[src/rtl/spi_pkg.sv]
// spi_pkg: shared SPI mode decode and master FSM state type.
package spi_pkg;

    typedef enum logic [2:0] {S_IDLE, S_LEAD, S_SHIFT, S_TRAIL, S_GAP} spi_mst_state_t;

    function automatic logic spi_cpol(input int mode);
        return mode == 2 || mode == 3;
    endfunction

    function automatic logic spi_cpha(input int mode);
        return mode == 1 || mode == 3;
    endfunction

endpackage

[src/rtl/spi_clkgen.sv]
// spi_clkgen: SClk half-period divider, active only while the master is shifting.
module spi_clkgen #(
    parameter int   CLK_DIV = 4,
    parameter logic CPOL    = 1'b0
) (
    input  logic clk,
    input  logic rst_n,
    input  logic en,
    output logic edge_tick,
    output logic leading,
    output logic sclk
);
    localparam int CW = $clog2(CLK_DIV);
    localparam logic [CW-1:0] DIV_LAST = CW'(CLK_DIV - 1);

    logic [CW-1:0] div;

    // The first tick lands on the first enabled cycle, so edge 1 follows LEAD with no slack.
    assign edge_tick = en && div == '0;
    assign leading   = sclk == CPOL;

    always_ff @(posedge clk or negedge rst_n)
        if (!rst_n) begin
            div  <= '0;
            sclk <= CPOL;
        end else begin
            div  <= en ? (div == DIV_LAST ? '0 : div + 1'b1) : '0;
            sclk <= en ? sclk ^ edge_tick : CPOL;
        end
endmodule

[src/rtl/spi_master.sv]
// spi_master: single-word SPI bus master for all four modes.
// The FSM runs one cycle ahead of the registered pins, so every pin changes one Clk after its state.
module spi_master
    import spi_pkg::*;
#(
    parameter int DATA_WIDTH = 8,
    parameter int SPI_MODE   = 0,
    parameter int CLK_DIV    = 4
) (
    input  logic                  Clk,
    input  logic                  Rst_n,
    input  logic                  Start,
    input  logic [DATA_WIDTH-1:0] TxData,
    output logic                  Busy,
    output logic                  Done,
    output logic [DATA_WIDTH-1:0] RxData,
    output logic                  SClk,
    output logic                  MOSI,
    output logic                  SS,
    input  logic                  MISO
);
    localparam logic CPOL = spi_cpol(SPI_MODE);
    localparam logic CPHA = spi_cpha(SPI_MODE);
    localparam int CW = $clog2(CLK_DIV);
    localparam int EW = $clog2(2 * DATA_WIDTH);
    localparam logic [CW-1:0] CNT_LAST   = CW'(CLK_DIV - 1);
    localparam logic [CW-1:0] TRAIL_LAST = CW'(CLK_DIV - 2);
    localparam logic [EW-1:0] EDGE_LAST  = EW'(2 * DATA_WIDTH - 1);

    spi_mst_state_t        state, state_nxt;
    logic [CW-1:0]         cnt;
    logic [EW-1:0]         edges;
    logic [DATA_WIDTH-1:0] tx_sr, rx_sr;
    logic                  fin, tick, leading, last_edge, drive, sample;

    spi_clkgen #(.CLK_DIV(CLK_DIV), .CPOL(CPOL)) u_clkgen (
        .clk      (Clk),
        .rst_n    (Rst_n),
        .en       (state == S_SHIFT),
        .edge_tick(tick),
        .leading  (leading),
        .sclk     (SClk)
    );

    assign last_edge = tick && edges == EDGE_LAST;
    assign sample    = tick && (leading ^ CPHA);
    assign drive     = CPHA ? tick && leading
                            : (state == S_LEAD && cnt == '0) || (tick && !leading && !last_edge);

    // SHIFT leaves on the tick of the last edge, so TRAIL needs one cycle less to keep SClk idle for a full half-period.
    always_comb
        state_nxt = state == S_IDLE  ? (Start ? S_LEAD : S_IDLE) :
                    state == S_LEAD  ? (cnt == CNT_LAST ? S_SHIFT : S_LEAD) :
                    state == S_SHIFT ? (last_edge ? S_TRAIL : S_SHIFT) :
                    state == S_TRAIL ? (cnt == TRAIL_LAST ? S_GAP : S_TRAIL) :
                                       (cnt == CNT_LAST ? S_IDLE : S_GAP);

    always_ff @(posedge Clk or negedge Rst_n)
        if (!Rst_n) begin
            state  <= S_IDLE;
            cnt    <= '0;
            edges  <= '0;
            tx_sr  <= '0;
            rx_sr  <= '0;
            fin    <= 1'b0;
            Busy   <= 1'b0;
            Done   <= 1'b0;
            RxData <= '0;
            MOSI   <= 1'b0;
            SS     <= 1'b1;
        end else begin
            state <= state_nxt;
            cnt   <= state_nxt != state ? '0 : cnt + 1'b1;
            edges <= state == S_IDLE ? '0 : edges + EW'(tick);
            if (state == S_IDLE && Start) begin
                tx_sr <= TxData;
                rx_sr <= '0;
            end else begin
                if (drive) begin
                    MOSI  <= tx_sr[DATA_WIDTH-1];
                    tx_sr <= tx_sr << 1;
                end
                if (sample)
                    rx_sr <= {rx_sr[DATA_WIDTH-2:0], MISO};
            end
            fin  <= state == S_GAP && cnt == CNT_LAST;
            Done <= fin;
            if (fin)
                RxData <= rx_sr;
            Busy <= state != S_IDLE;
            SS   <= !(state inside {S_LEAD, S_SHIFT, S_TRAIL});
        end
endmodule

[config.mk]
export PLATFORM = ihp-sg13g2
export DESIGN_NAME = spi_master
export DESIGN_NICKNAME = d
export VERILOG_FILES = /design/src/rtl/spi_pkg.sv /design/src/rtl/spi_clkgen.sv /design/src/rtl/spi_master.sv
export SDC_FILE = /design/constraint.sdc
export NUM_CORES = 1
export LEC_CHECK = 0
export ABC_AREA = 1
export BUFFER_PORTS_ARGS = -buffer_cell sg13g2_buf_2
export CORE_MARGIN = 24
export CORE_UTILIZATION = 56
export DETAILED_ROUTE_END_ITERATION = 10
export MAX_ROUTING_LAYER = Metal4
export PLACE_DENSITY = 0.85
export SYNTH_ARGS = -nofsm -noshare
export SYNTH_HDL_FRONTEND = slang
export SYNTH_SLANG_ARGS = --single-unit
export TNS_END_PERCENT = 30
[constraint.sdc]
create_clock -name Clk -period 1.5 [get_ports Clk]
set_clock_uncertainty 0.05 [all_clocks]
set_input_delay 0.3 -clock Clk [delete_from_list [all_inputs] [get_ports Clk]]
set_output_delay 0.3 -clock Clk [all_outputs]
set_load 0.01 [all_outputs]
==> results of run 1 <==
==> power breakdown <==
part / switching, mW / internal, mW
registers: 0.00401 / 1.46
clock network: 0.232 / 0.234
logic: 0.0220 / 0.0155
==> area by class of cell <==
type	count	area, um^2
Sequential cell	41	2010
Fill cell	257	1710
Multi-Input combinational cell	117	1090
Timing Repair Buffer	41	347
Clock buffer	9	131
Inverter	22	125
Clock inverter	7	38.1
==> layer usage <==
layer	wire length [um]	vias up	track usage [%]	share of wire, %
Metal5	0	-	-	0
Metal4	116	0	0	2.4
Metal3	2120	28	7.32	43
Metal2	2680	567	11.8	54
Metal1	-	742	-	-
==> stage by stage <==
stage / worst slack (ns) / area [um^2]
2_1_floorplan: 0.168 / 3250
3_3_place_gp: 0.207 / 3560
6_report: 0.144 / 3730
5_1_grt: 0.000370 / 3730
3_5_place_dp: 0.114 / 3560
4_1_cts: 0.114 / 3730
==> cells in the final DEF, fill, tap and decap left out, drive strengths merged <==
| cell | Yosys | routed |
|---|---|---|
| buf | 4 | 50 |
| o21ai | 11 | 11 |
| nor2b | 5 | 5 |
| nand2b | 2 | 2 |
| dfrbpq | 41 | 41 |
| nand4 | 8 | 8 |
| mux2 | 9 | 9 |
| a21oi | 11 | 11 |
| nand3 | 13 | 13 |
| inv | 22 | 29 |
| nor3 | 10 | 10 |
| nand2 | 31 | 31 |
| nor2 | 17 | 17 |
==> worst max-delay path: cells and delay by family, from the launching register on <==
| family | cells | cell delay (ns) |
|---|---|---|
| compound gates | 1 | 0.04 |
| flops | 1 | 0.25 |
| buf+inv | 2 | 0.20 |
| simple gates | 7 | 0.69 |
==> logic make-up (layout without fill, tap and decap cells) <==
family,Yosys count,after routing,share of synthesized area [%]
simple gates,86,86,22.2
flops,41,41,61.8
buf+inv,26,79,4.80
compound gates,22,22,6.14
mux,9,9,5.03
==> flip-flops by register name, indices dropped and copies added (netlist names), 2 cells and up <==
signal and cells:
RxData 8, cnt 2, edges 4, rx_sr 8
state 3, tx_sr 8, u_clkgen.div 2
==> worst max-delay path by stage <==
stage / slack (ns) / startpoint / cells past startpoint / to
after detailed placement: 0.11 / state[1]$_DFF_PN0_ / 7 / tx_sr[2]$_DFFE_PN0P_
after floorplan: 0.17 / state[1]$_DFF_PN0_ / 9 / tx_sr[1]$_DFFE_PN0P_
after CTS: 0.11 / state[1]$_DFF_PN0_ / 7 / tx_sr[2]$_DFFE_PN0P_
final: 0.14 / state[1]$_DFF_PN0_ / 10 / MOSI$_DFFE_PN0P_
after global placement: 0.21 / state[1]$_DFF_PN0_ / 7 / tx_sr[2]$_DFFE_PN0P_
after global routing: 0.0004 / state[0]$_DFF_PN0_ / 8 / MOSI$_DFFE_PN0P_
==> metrics.md, run 1 <==
| Metric | Value |
|---|---|
| Number of global-route vias before repair | between 1000 and 1500 |
| FF+latch count, synth | 41 |
| Fmax | 737 MHz |
| Worst hold path cell count | 3 |
| Num CTS Buffers | 9 |
| Hold slack final | between 0.2 and 0.25 ns |
| Setup Buffers After CTS | 0 |
| Clock Latency Late Sink | approximately 0.22 ns |
| Layout Nets | approximately 240 |
| Clock root cell | buf_4 |
| Post-synth top area share | approximately three fifths |
| DRT iter0 DRCs | 91 |
| Crit-path cells | inv_4 > nor3_2 > nand3_1 > nor2b_2 > nand3_1 > nand2_2 > buf_1 > nand2_1 > nand2_1 > o21ai_1 |
| Max-fanout violation count | 0 |
| Max stage delay cell, worst path | dfrbpq_1 |
| Post_cts resized | 0 |
| Final Hold Viols | 0 |
| Reg2Reg Depth | 10 |
| PD cells | 526 nW/um^2 |
| Via count | ~1300 |
| Tcrit/Tclk final | 90.4% |
| DRC Markers | 0 |
| Effective utilization at floorplan | around three fifths |
| Syn Inst Count | between 150 and 200 |
| Worst EP required | approximately 1.6 ns |
| Crit path DAT | around 1.4 ns |
| Diodes inserted | 0 |
| Overflow after GRT | 0 |
| Cts hold-fix bufs | 0 |
| Hold path start | MISO |
| Largest net degree at the start of global routing | 9 |
| Share of cells above drive strength 1 | around 17% |
| Worst path max stage delay | roughly 0.25 ns |
| Post-synthesis sequential area ratio | about 60% |
| Mapped cell area | between 3000 and 4000 um^2 |
| Avg Inst Size Synth | ~18 um^2 |
| Area grow syn2layout | 14.9% |
| Final number of setup-violating endpoints | 0 |
| Placed insts | 221 |
| First-pass GRT wire length | about 8200 um |
| DR pass1 iterations | 4 |
| Synth cell count leaders | dfrbpq_1, nand2_1, inv_1 |
| Clock-pin slew on the worst setup and hold paths | 0.04 ns |
| Fin crit period | about 1.4 ns |
| Initial antenna violation count | 0 |
| H-tree lvl count | 3 |
| Clk sink count | ~40 |
| Io pins | 25 |
| Row Count | 19 |
| Syn Nets | slightly below 200 |
| Global placement routability congestion | 0.633 |
| Worst Setup Path Type | reg -> reg |
| IO buf count | 24 |
| Setup TNS | 0 ns |
| Finished Core Util | 68.6% |
| Final WL | a little under 5000 um |
| Distinct cells, synth | 18 |
| Die area | 15400 um^2 |
| Area leader, netlist | dfrbpq_1 |
| Worst r2r src | state[1]$_DFF_PN0_ |
| CTS tree | done |
| RSZ-0062 raised after global routing | no |
| Non-Filler Instances | about 240 |
| R2R Path End | MOSI$_DFFE_PN0P_ |
| CP Capture Type | flop |
| Status | completed |
| Post-route ant nets | 0 |
| Startpoint Class | flop |
| Hold WC Path Type | in -> reg |
| Die height | 124 um |
| Slew Limit Fails | 0 |
| Flop-to-flop setup slack | 0.14 ns |
| Post-detail-place hpwl | approximately 4000 um |
| Ys flop type | dfrbpq_1 |
| Routed len/inst | a little over 20 um |
| Max VDD drop | between 2 and 2.5 mV |
| Longest Clk Path Bufs | 2 |
| Tot Pwr | around 2.0 mW |
| Area contributors post-synth | dfrbpq_1, nand2_1, mux2_1 |
| Tapcells | 0 |
| Worst-margin pin slew | around 0.22 ns |
| Worst-path fanout max | 8 |
| Slew margin rel. | about nine tenths |
| Yosys Warn Count | 1 |
| Max_cap viols | 0 |
| Total track usage | between 6 and 7% |
| Count leader, synth | dfrbpq_1 |
| Vias per cell | 5.64 |
| Lkg Pwr | 128 nW |
| Die X | between 100 and 150 um |
| Floorplan Core Area | 5450 um^2 |
| Hold EP | rx_sr[0]$_DFFE_PN0P_ |
(Power assumes the default switching activity.)
==> run 2: changes to the inputs <==
--- a/config.mk
+++ b/config.mk
@@ -11,7 +11,7 @@
 export CORE_UTILIZATION = 56
 export DETAILED_ROUTE_END_ITERATION = 10
 export MAX_ROUTING_LAYER = Metal4
-export PLACE_DENSITY = 0.85
+export PLACE_DENSITY = 0.81
 export SYNTH_ARGS = -nofsm -noshare
 export SYNTH_HDL_FRONTEND = slang
 export SYNTH_SLANG_ARGS = --single-unit
==> run 2 against run 1 <==
Clock-buffer cell count unchanged. Non-clock buffer count increased by 1. Combinational power increased by 3%.
==> metrics.md, run 2 (synthesis results as in run 1) <==
| Metric | Value |
|---|---|
| RSZ-0062 raised after global routing | no |
| Row Count | 19 |
| Slew margin rel. | roughly 90% |
| Floorplan Core Area | about 5400 um^2 |
| Clock-pin slew on the worst setup and hold paths | roughly 0.050 ns |
| Final WL | between 5000 and 6000 um |
| Final-layout fill cell count | 254 |
| Layout Nets | about 250 |
| IO buf count | 24 |
| Worst r2r src | state[1]$_DFF_PN0_ |
| CP Capture Type | flop |
| H-tree lvl count | 3 |
| Worst Setup Path Type | reg -> reg |
| Post-detail-place hpwl | about 4200 um |
| Number of global-route vias before repair | approximately 1400 |
| Int Pwr | approximately 1.7 mW |
| Hold WC Path Type | in -> reg |
| Area grow syn2layout | 15.3% |
| Worst hold path cell count | 3 |
| DRT iter0 DRCs | 87 |
| Area taken by multi-input logic gates | ~1100 um^2 |
| Total track usage | 7.10% |
| Share of cells above drive strength 1 | approximately 17% |
| DRC Markers | 0 |
| Overflow after GRT | 0 |
| Tcrit/Tclk final | ~91% |
| Clock Latency Late Sink | about 0.23 ns |
| Sw Pwr | around 280 uW |
| DP Worst Slack | around 0.079 ns |
| Setup TNS | 0 ns |
| Via count | about 1400 |
| Io pins | 25 |
| DR pass1 iterations | 4 |
| Startpoint Class | flop |
| Hold EP | tx_sr[0]$_DFFE_PN0P_ |
| Sequential Power Share | between 70% and 80% |
| Max-fanout violation count | 0 |
| Max_cap viols | 0 |
| Global placement routability congestion | roughly 0.62 |
| Slew Limit Fails | 0 |
| First-pass GRT wire length | ~8600 um |
| Die X | ~120 um |
| Worst EP required | around 1.6 ns |
| Fmax | around 730 MHz |
| Vias per cell | about 6.1 |
| Clk sink count | just over 40 |
| Diodes inserted | 0 |
| Flop-to-flop setup slack | roughly 0.14 ns |
| Die height | 124 um |
| Lkg Pwr | 128 nW |
| Effective utilization at floorplan | about three fifths |
| Final Hold Viols | 0 |
| Largest net degree at the start of global routing | 9 |
| Num CTS Buffers | 9 |
| Die area | around 15000 um^2 |
| Reg2Reg Depth | 9 |
| R2R Path End | MOSI$_DFFE_PN0P_ |
| Worst-path fanout max | 8 |
| Tapcells | 0 |
| Non-Filler Instances | roughly 240 |
| Final worst slack | between 0.1 and 0.15 ns |
| Clock network power share | about a quarter |
| Longest Clk Path Bufs | 2 |
| Cts hold-fix bufs | 0 |
| CTS tree | done |
| Placed insts | between 200 and 250 |
| Worst-margin pin slew | between 0.2 and 0.25 ns |
| Switching Share | 14.0% |
| Max VDD drop | approximately 2.7 mV |
| FF+latch area | around 2000 um^2 |
| Crit path DAT | approximately 1.4 ns |
| Routed len/inst | about 23 um |
| Logic pwr share | under 10% |
| Largest regs | RxData x8, rx_sr x8, tx_sr x8 |
| Initial antenna violation count | 0 |
| Leading cell type in the layout, fill and taps excluded | dfrbpq_1 |
| PD cells | roughly 530 nW/um^2 |
| Post-route ant nets | 0 |
| Hold path start | TxData[0] |
| Fin crit period | 1.36 ns |
| Status | completed |
| Clock root cell | buf_4 |
| Most frequent cells in the layout | dfrbpq_1, nand2_1, inv_1, buf_2, nor2_1 |
| Final number of setup-violating endpoints | 0 |
run 2: routing by layer:
layer,wire (um),part of all wire [%],global-route usage [%],vias up
Metal2,3050,56,14.1,647
Metal4,201,3.7,0,0
Metal3,2180,40,7.18,45
Metal1,-,-,-,750
Metal5,0,0,-,-
run 2: critical path: stages (launching register included):
cell and delay [ns]:
dfrbpq_1 0.25, inv_4 0.05, nor3_2 0.14, nand3_1 0.15
nor2b_2 0.10, nand3_1 0.13, nand2_2 0.07, buf_2 0.13
nand2_1 0.08, o21ai_1 0.09
run 2: repair_timing:
item	in CTS	in global routing
setup buffers	0	1
gates resized for setup	0	2
setup endpoints to repair	0	9
run 2: through the flow:
stage               power [mW]  utilization, %  instance area (um^2)  hold WS, ns
finish                    1.98            68.8                  3750        0.211
floorplan                 1.49               -                  3250        0.195
global placement          1.51            65.4                  3560        0.206
CTS                       2.00            68.5                  3730        0.193
detailed placement        1.52            65.4                  3560        0.211
global route              2.05            68.8                  3750        0.188
run 2: layout make-up:
class / instances / area share, %
timing repair buffer: 42 / 9.59
clock buffer: 9 / 3.49
multi-input combinational: 117 / 29.0
clock inverter: 7 / 1.02
inverter: 22 / 3.34
sequential: 41 / 53.6
run 2: worst max-delay path by stage:
stage,depth (start not counted),start,slack (ns),end
after floorplan,9,state[1]$_DFF_PN0_,0.17,tx_sr[1]$_DFFE_PN0P_
after global placement,8,state[0]$_DFF_PN0_,0.14,tx_sr[4]$_DFFE_PN0P_
after detailed placement,9,state[1]$_DFF_PN0_,0.08,tx_sr[1]$_DFFE_PN0P_
after CTS,9,state[1]$_DFF_PN0_,0.06,tx_sr[1]$_DFFE_PN0P_
after global routing,7,state[1]$_DFF_PN0_,0.009,tx_sr[1]$_DFFE_PN0P_
final,9,state[1]$_DFF_PN0_,0.14,MOSI$_DFFE_PN0P_
run 2: power by group through the flow:
stage | clock (mW) | sequential, mW | combinational [mW]
6_report | 0.486 | 1.46 | 0.0386
5_1_grt | 0.550 | 1.46 | 0.0431
4_1_cts | 0.502 | 1.46 | 0.0393
3_5_place_dp | 0 | 1.48 | 0.0388
3_3_place_gp | 0 | 1.48 | 0.0372
2_1_floorplan | 0 | 1.48 | 0.00818
==> run 3: changes to the inputs <==
--- a/config.mk
+++ b/config.mk
@@ -7,9 +7,10 @@
 export LEC_CHECK = 0
 export ABC_AREA = 1
 export BUFFER_PORTS_ARGS = -buffer_cell sg13g2_buf_2
-export CORE_MARGIN = 24
+export CORE_MARGIN = 30
 export CORE_UTILIZATION = 56
 export DETAILED_ROUTE_END_ITERATION = 10
+export GPL_TIMING_DRIVEN = 0
 export MAX_ROUTING_LAYER = Metal4
 export PLACE_DENSITY = 0.81
 export SYNTH_ARGS = -nofsm -noshare
==> run 3 against run 2 <==
Clock-buffer cell count unchanged. Flip-flop and latch count unchanged. First-iteration DRC count down 25%. Design area up 1.8%. Power down 0.21%. Die area up 20%. Combinational power up 1%. Fmax down 4.6%. Non-clock buffer count up 6. Global-route usage down 1.4 points. Routed wire length up 1.8%. Critical path depth up 1. Critical path type unchanged. Highest routed layer unchanged.
==> metrics.md, run 3 (synthesis results as in run 1) <==
| Metric | Value |
|---|---|
| Status | completed |
| Leading cell type in the layout, fill and taps excluded | dfrbpq_1 |
| Slew Limit Fails | 0 |
| DP Worst Slack | -0.259 ns |
| Tcrit/Tclk final | roughly 95% |
| DR pass1 iterations | 4 |
| Area grow syn2layout | 17.4% |
| Placed insts | ~220 |
| Clock network power share | between 20% and 30% |
| IO buf count | 24 |
| Die area | between 15000 and 20000 um^2 |
| CTS tree | done |
| H-tree lvl count | 3 |
| Total track usage | 5.71% |
| Clock Latency Late Sink | around 0.23 ns |
| Hold WC Path Type | in -> reg |
| Tapcells | 0 |
| Io pins | 25 |
| DRT iter0 DRCs | 65 |
| Final number of setup-violating endpoints | 0 |
| Overflow after GRT | 0 |
| Clk sink count | between 40 and 50 |
| Fin crit period | between 1 and 1.5 ns |
| Crit path DAT | about 1.5 ns |
| Layout Nets | about 250 |
| Final worst slack | 0.0707 ns |
| Max_cap viols | 0 |
| Fmax | between 600 and 700 MHz |
| Crit-path cells | nor2_1 > nand3_1 > nor2b_2 > nand3_1 > nand2_2 > buf_8 > nand3_1 > buf_4 > nand2_1 > nand2_1 |
| Max VDD drop | a little over 4 mV |
| PD cells | a little over 500 nW/um^2 |
| Global placement routability congestion | 0.639 |
| Final Hold Viols | 0 |
| Floorplan Core Area | approximately 5700 um^2 |
| Lkg Pwr | approximately 140 nW |
| Post-detail-place hpwl | a little over 4000 um |
| Share of cells above drive strength 1 | 18.0% |
| Hold slack final | 0.189 ns |
| Sequential Power Share | 73.8% |
| Max stage delay cell, worst path | dfrbpq_1 |
| Largest regs | RxData x8, rx_sr x8, tx_sr x8 |
| Int Pwr | roughly 1.7 mW |
| Switching Share | approximately 14% |
| Setup TNS | 0 ns |
| Crit path max-delay family | simple AND/OR/NAND/NOR gates |
| DRC Markers | 0 |
| Max-fanout violation count | 0 |
| Die height | 136 um |
| Die X | between 100 and 150 um |
| Worst-path fanout max | 8 |
| Worst Path Buf+Inv | 2 |
| Non-Filler Instances | roughly 240 |
| Clock-pin slew on the worst setup and hold paths | around 0.04 ns |
| Most frequent cells in the layout | dfrbpq_1, nand2_1, inv_1, buf_2, buf_1 |
| Cell mode on critical path | nand3_1 |
| Diodes inserted | 0 |
| CP Capture Type | flop |
| Worst-margin pin slew | between 0.2 and 0.25 ns |
| Via count | ~1500 |
| Startpoint Class | flop |
| Largest net degree at the start of global routing | 9 |
| Final WL | around 5500 um |
| Worst Setup Path Type | reg -> reg |
| Post-route ant nets | 0 |
| First-pass GRT wire length | approximately 8200 um |
| Logic pwr share | about 2% |
| Worst EP required | about 1.6 ns |
| Number of global-route vias before repair | 1434 |
| Sw Pwr | 274 uW |
| Slew margin rel. | approximately 90% |
| Worst path max stage delay | 0.20 ns |
| Row Count | 20 |
| Clock root cell | buf_4 |
| Longest Clk Path Bufs | 2 |
| Effective utilization at floorplan | ~57% |
| Num CTS Buffers | 9 |
| Routed len/inst | between 20 and 25 um |
| Vias per cell | approximately 5.9 |
| Initial antenna violation count | 0 |
==> run 3: changes by cell type in the layout (fill, tap and decap cells not counted) <==
cell      before  now
dfrbpq_2       0    2
dfrbpq_1      41   39
buf_1         15   20
nand2_1       30   29
nand2_2        1    2
buf_8          0    1
==> run 3: area by class of cell <==
cell class | instances | area [um^2]
clock inverter | 7 | 38.1
fill | 298 | 1920
multi-input combinational | 117 | 1090
clock buffer | 9 | 131
timing repair buffer | 44 | 388
sequential | 41 | 2010
buffer | 4 | 30.8
inverter | 22 | 125
==> run 3: worst paths after layout <==
path,slack [ns],start,cells after the start,endpoint
max,0.07,u_clkgen.div[0]$_DFF_PN0_,10,tx_sr[3]$_DFFE_PN0P_
min,0.19,TxData[0],3,tx_sr[0]$_DFFE_PN0P_
max reg2reg,0.07,u_clkgen.div[0]$_DFF_PN0_,10,tx_sr[3]$_DFFE_PN0P_
min reg2reg,0.23,u_clkgen.div[0]$_DFF_PN0_,1,u_clkgen.div[0]$_DFF_PN0_
max in group asynchronous,0.47,Rst_n,4,rx_sr[7]$_DFFE_PN0P_
min in group asynchronous,0.36,Rst_n,2,tx_sr[6]$_DFFE_PN0P_
==> run 3: worst min-delay path, cell delays in order <==
cell and delay [ns]:
buf_2 0.06, nand2_1 0.03, nand2_1 0.04
==> run 3: power by group through the flow <==
| stage | Combinational (mW) | Sequential (mW) | Clock, mW |
|---|---|---|---|
| 2_1_floorplan | 0.00818 | 1.48 | 0 |
| 3_3_place_gp | 0.0338 | 1.48 | 0 |
| 3_5_place_dp | 0.0386 | 1.48 | 0 |
| 4_1_cts | 0.0391 | 1.46 | 0.489 |
| 5_1_grt | 0.0429 | 1.46 | 0.524 |
| 6_report | 0.0390 | 1.46 | 0.481 |
==> run 3: repair_timing <==
| item | 4_1_cts | 5_1_grt |
|---|---|---|
| endpoints found under the setup margin | 17 | 16 |
| gates resized for setup | 2 | 5 |
| setup buffers | 2 | 5 |
| cloned | 0 | 0 |
| hold buffers | 0 | 0 |
| pin swaps | 1 | 3 |
==> run 3: routing by layer <==
metal	vias up	global-route usage (%)	wire, um
Metal1	760	-	-
Metal2	658	10.2	3020
Metal3	32	6.66	2390
Metal4	0	0.0254	112
Metal5	-	-	0
==> run 3: through the flow <==
stage	util (%)	total power, mW	area (um^2)
finish	66.5	1.98	3810
global route	66.5	2.03	3810
CTS	65.5	1.99	3760
detailed placement	62.1	1.52	3560
global placement	60.5	1.51	3470
floorplan	-	1.49	3250
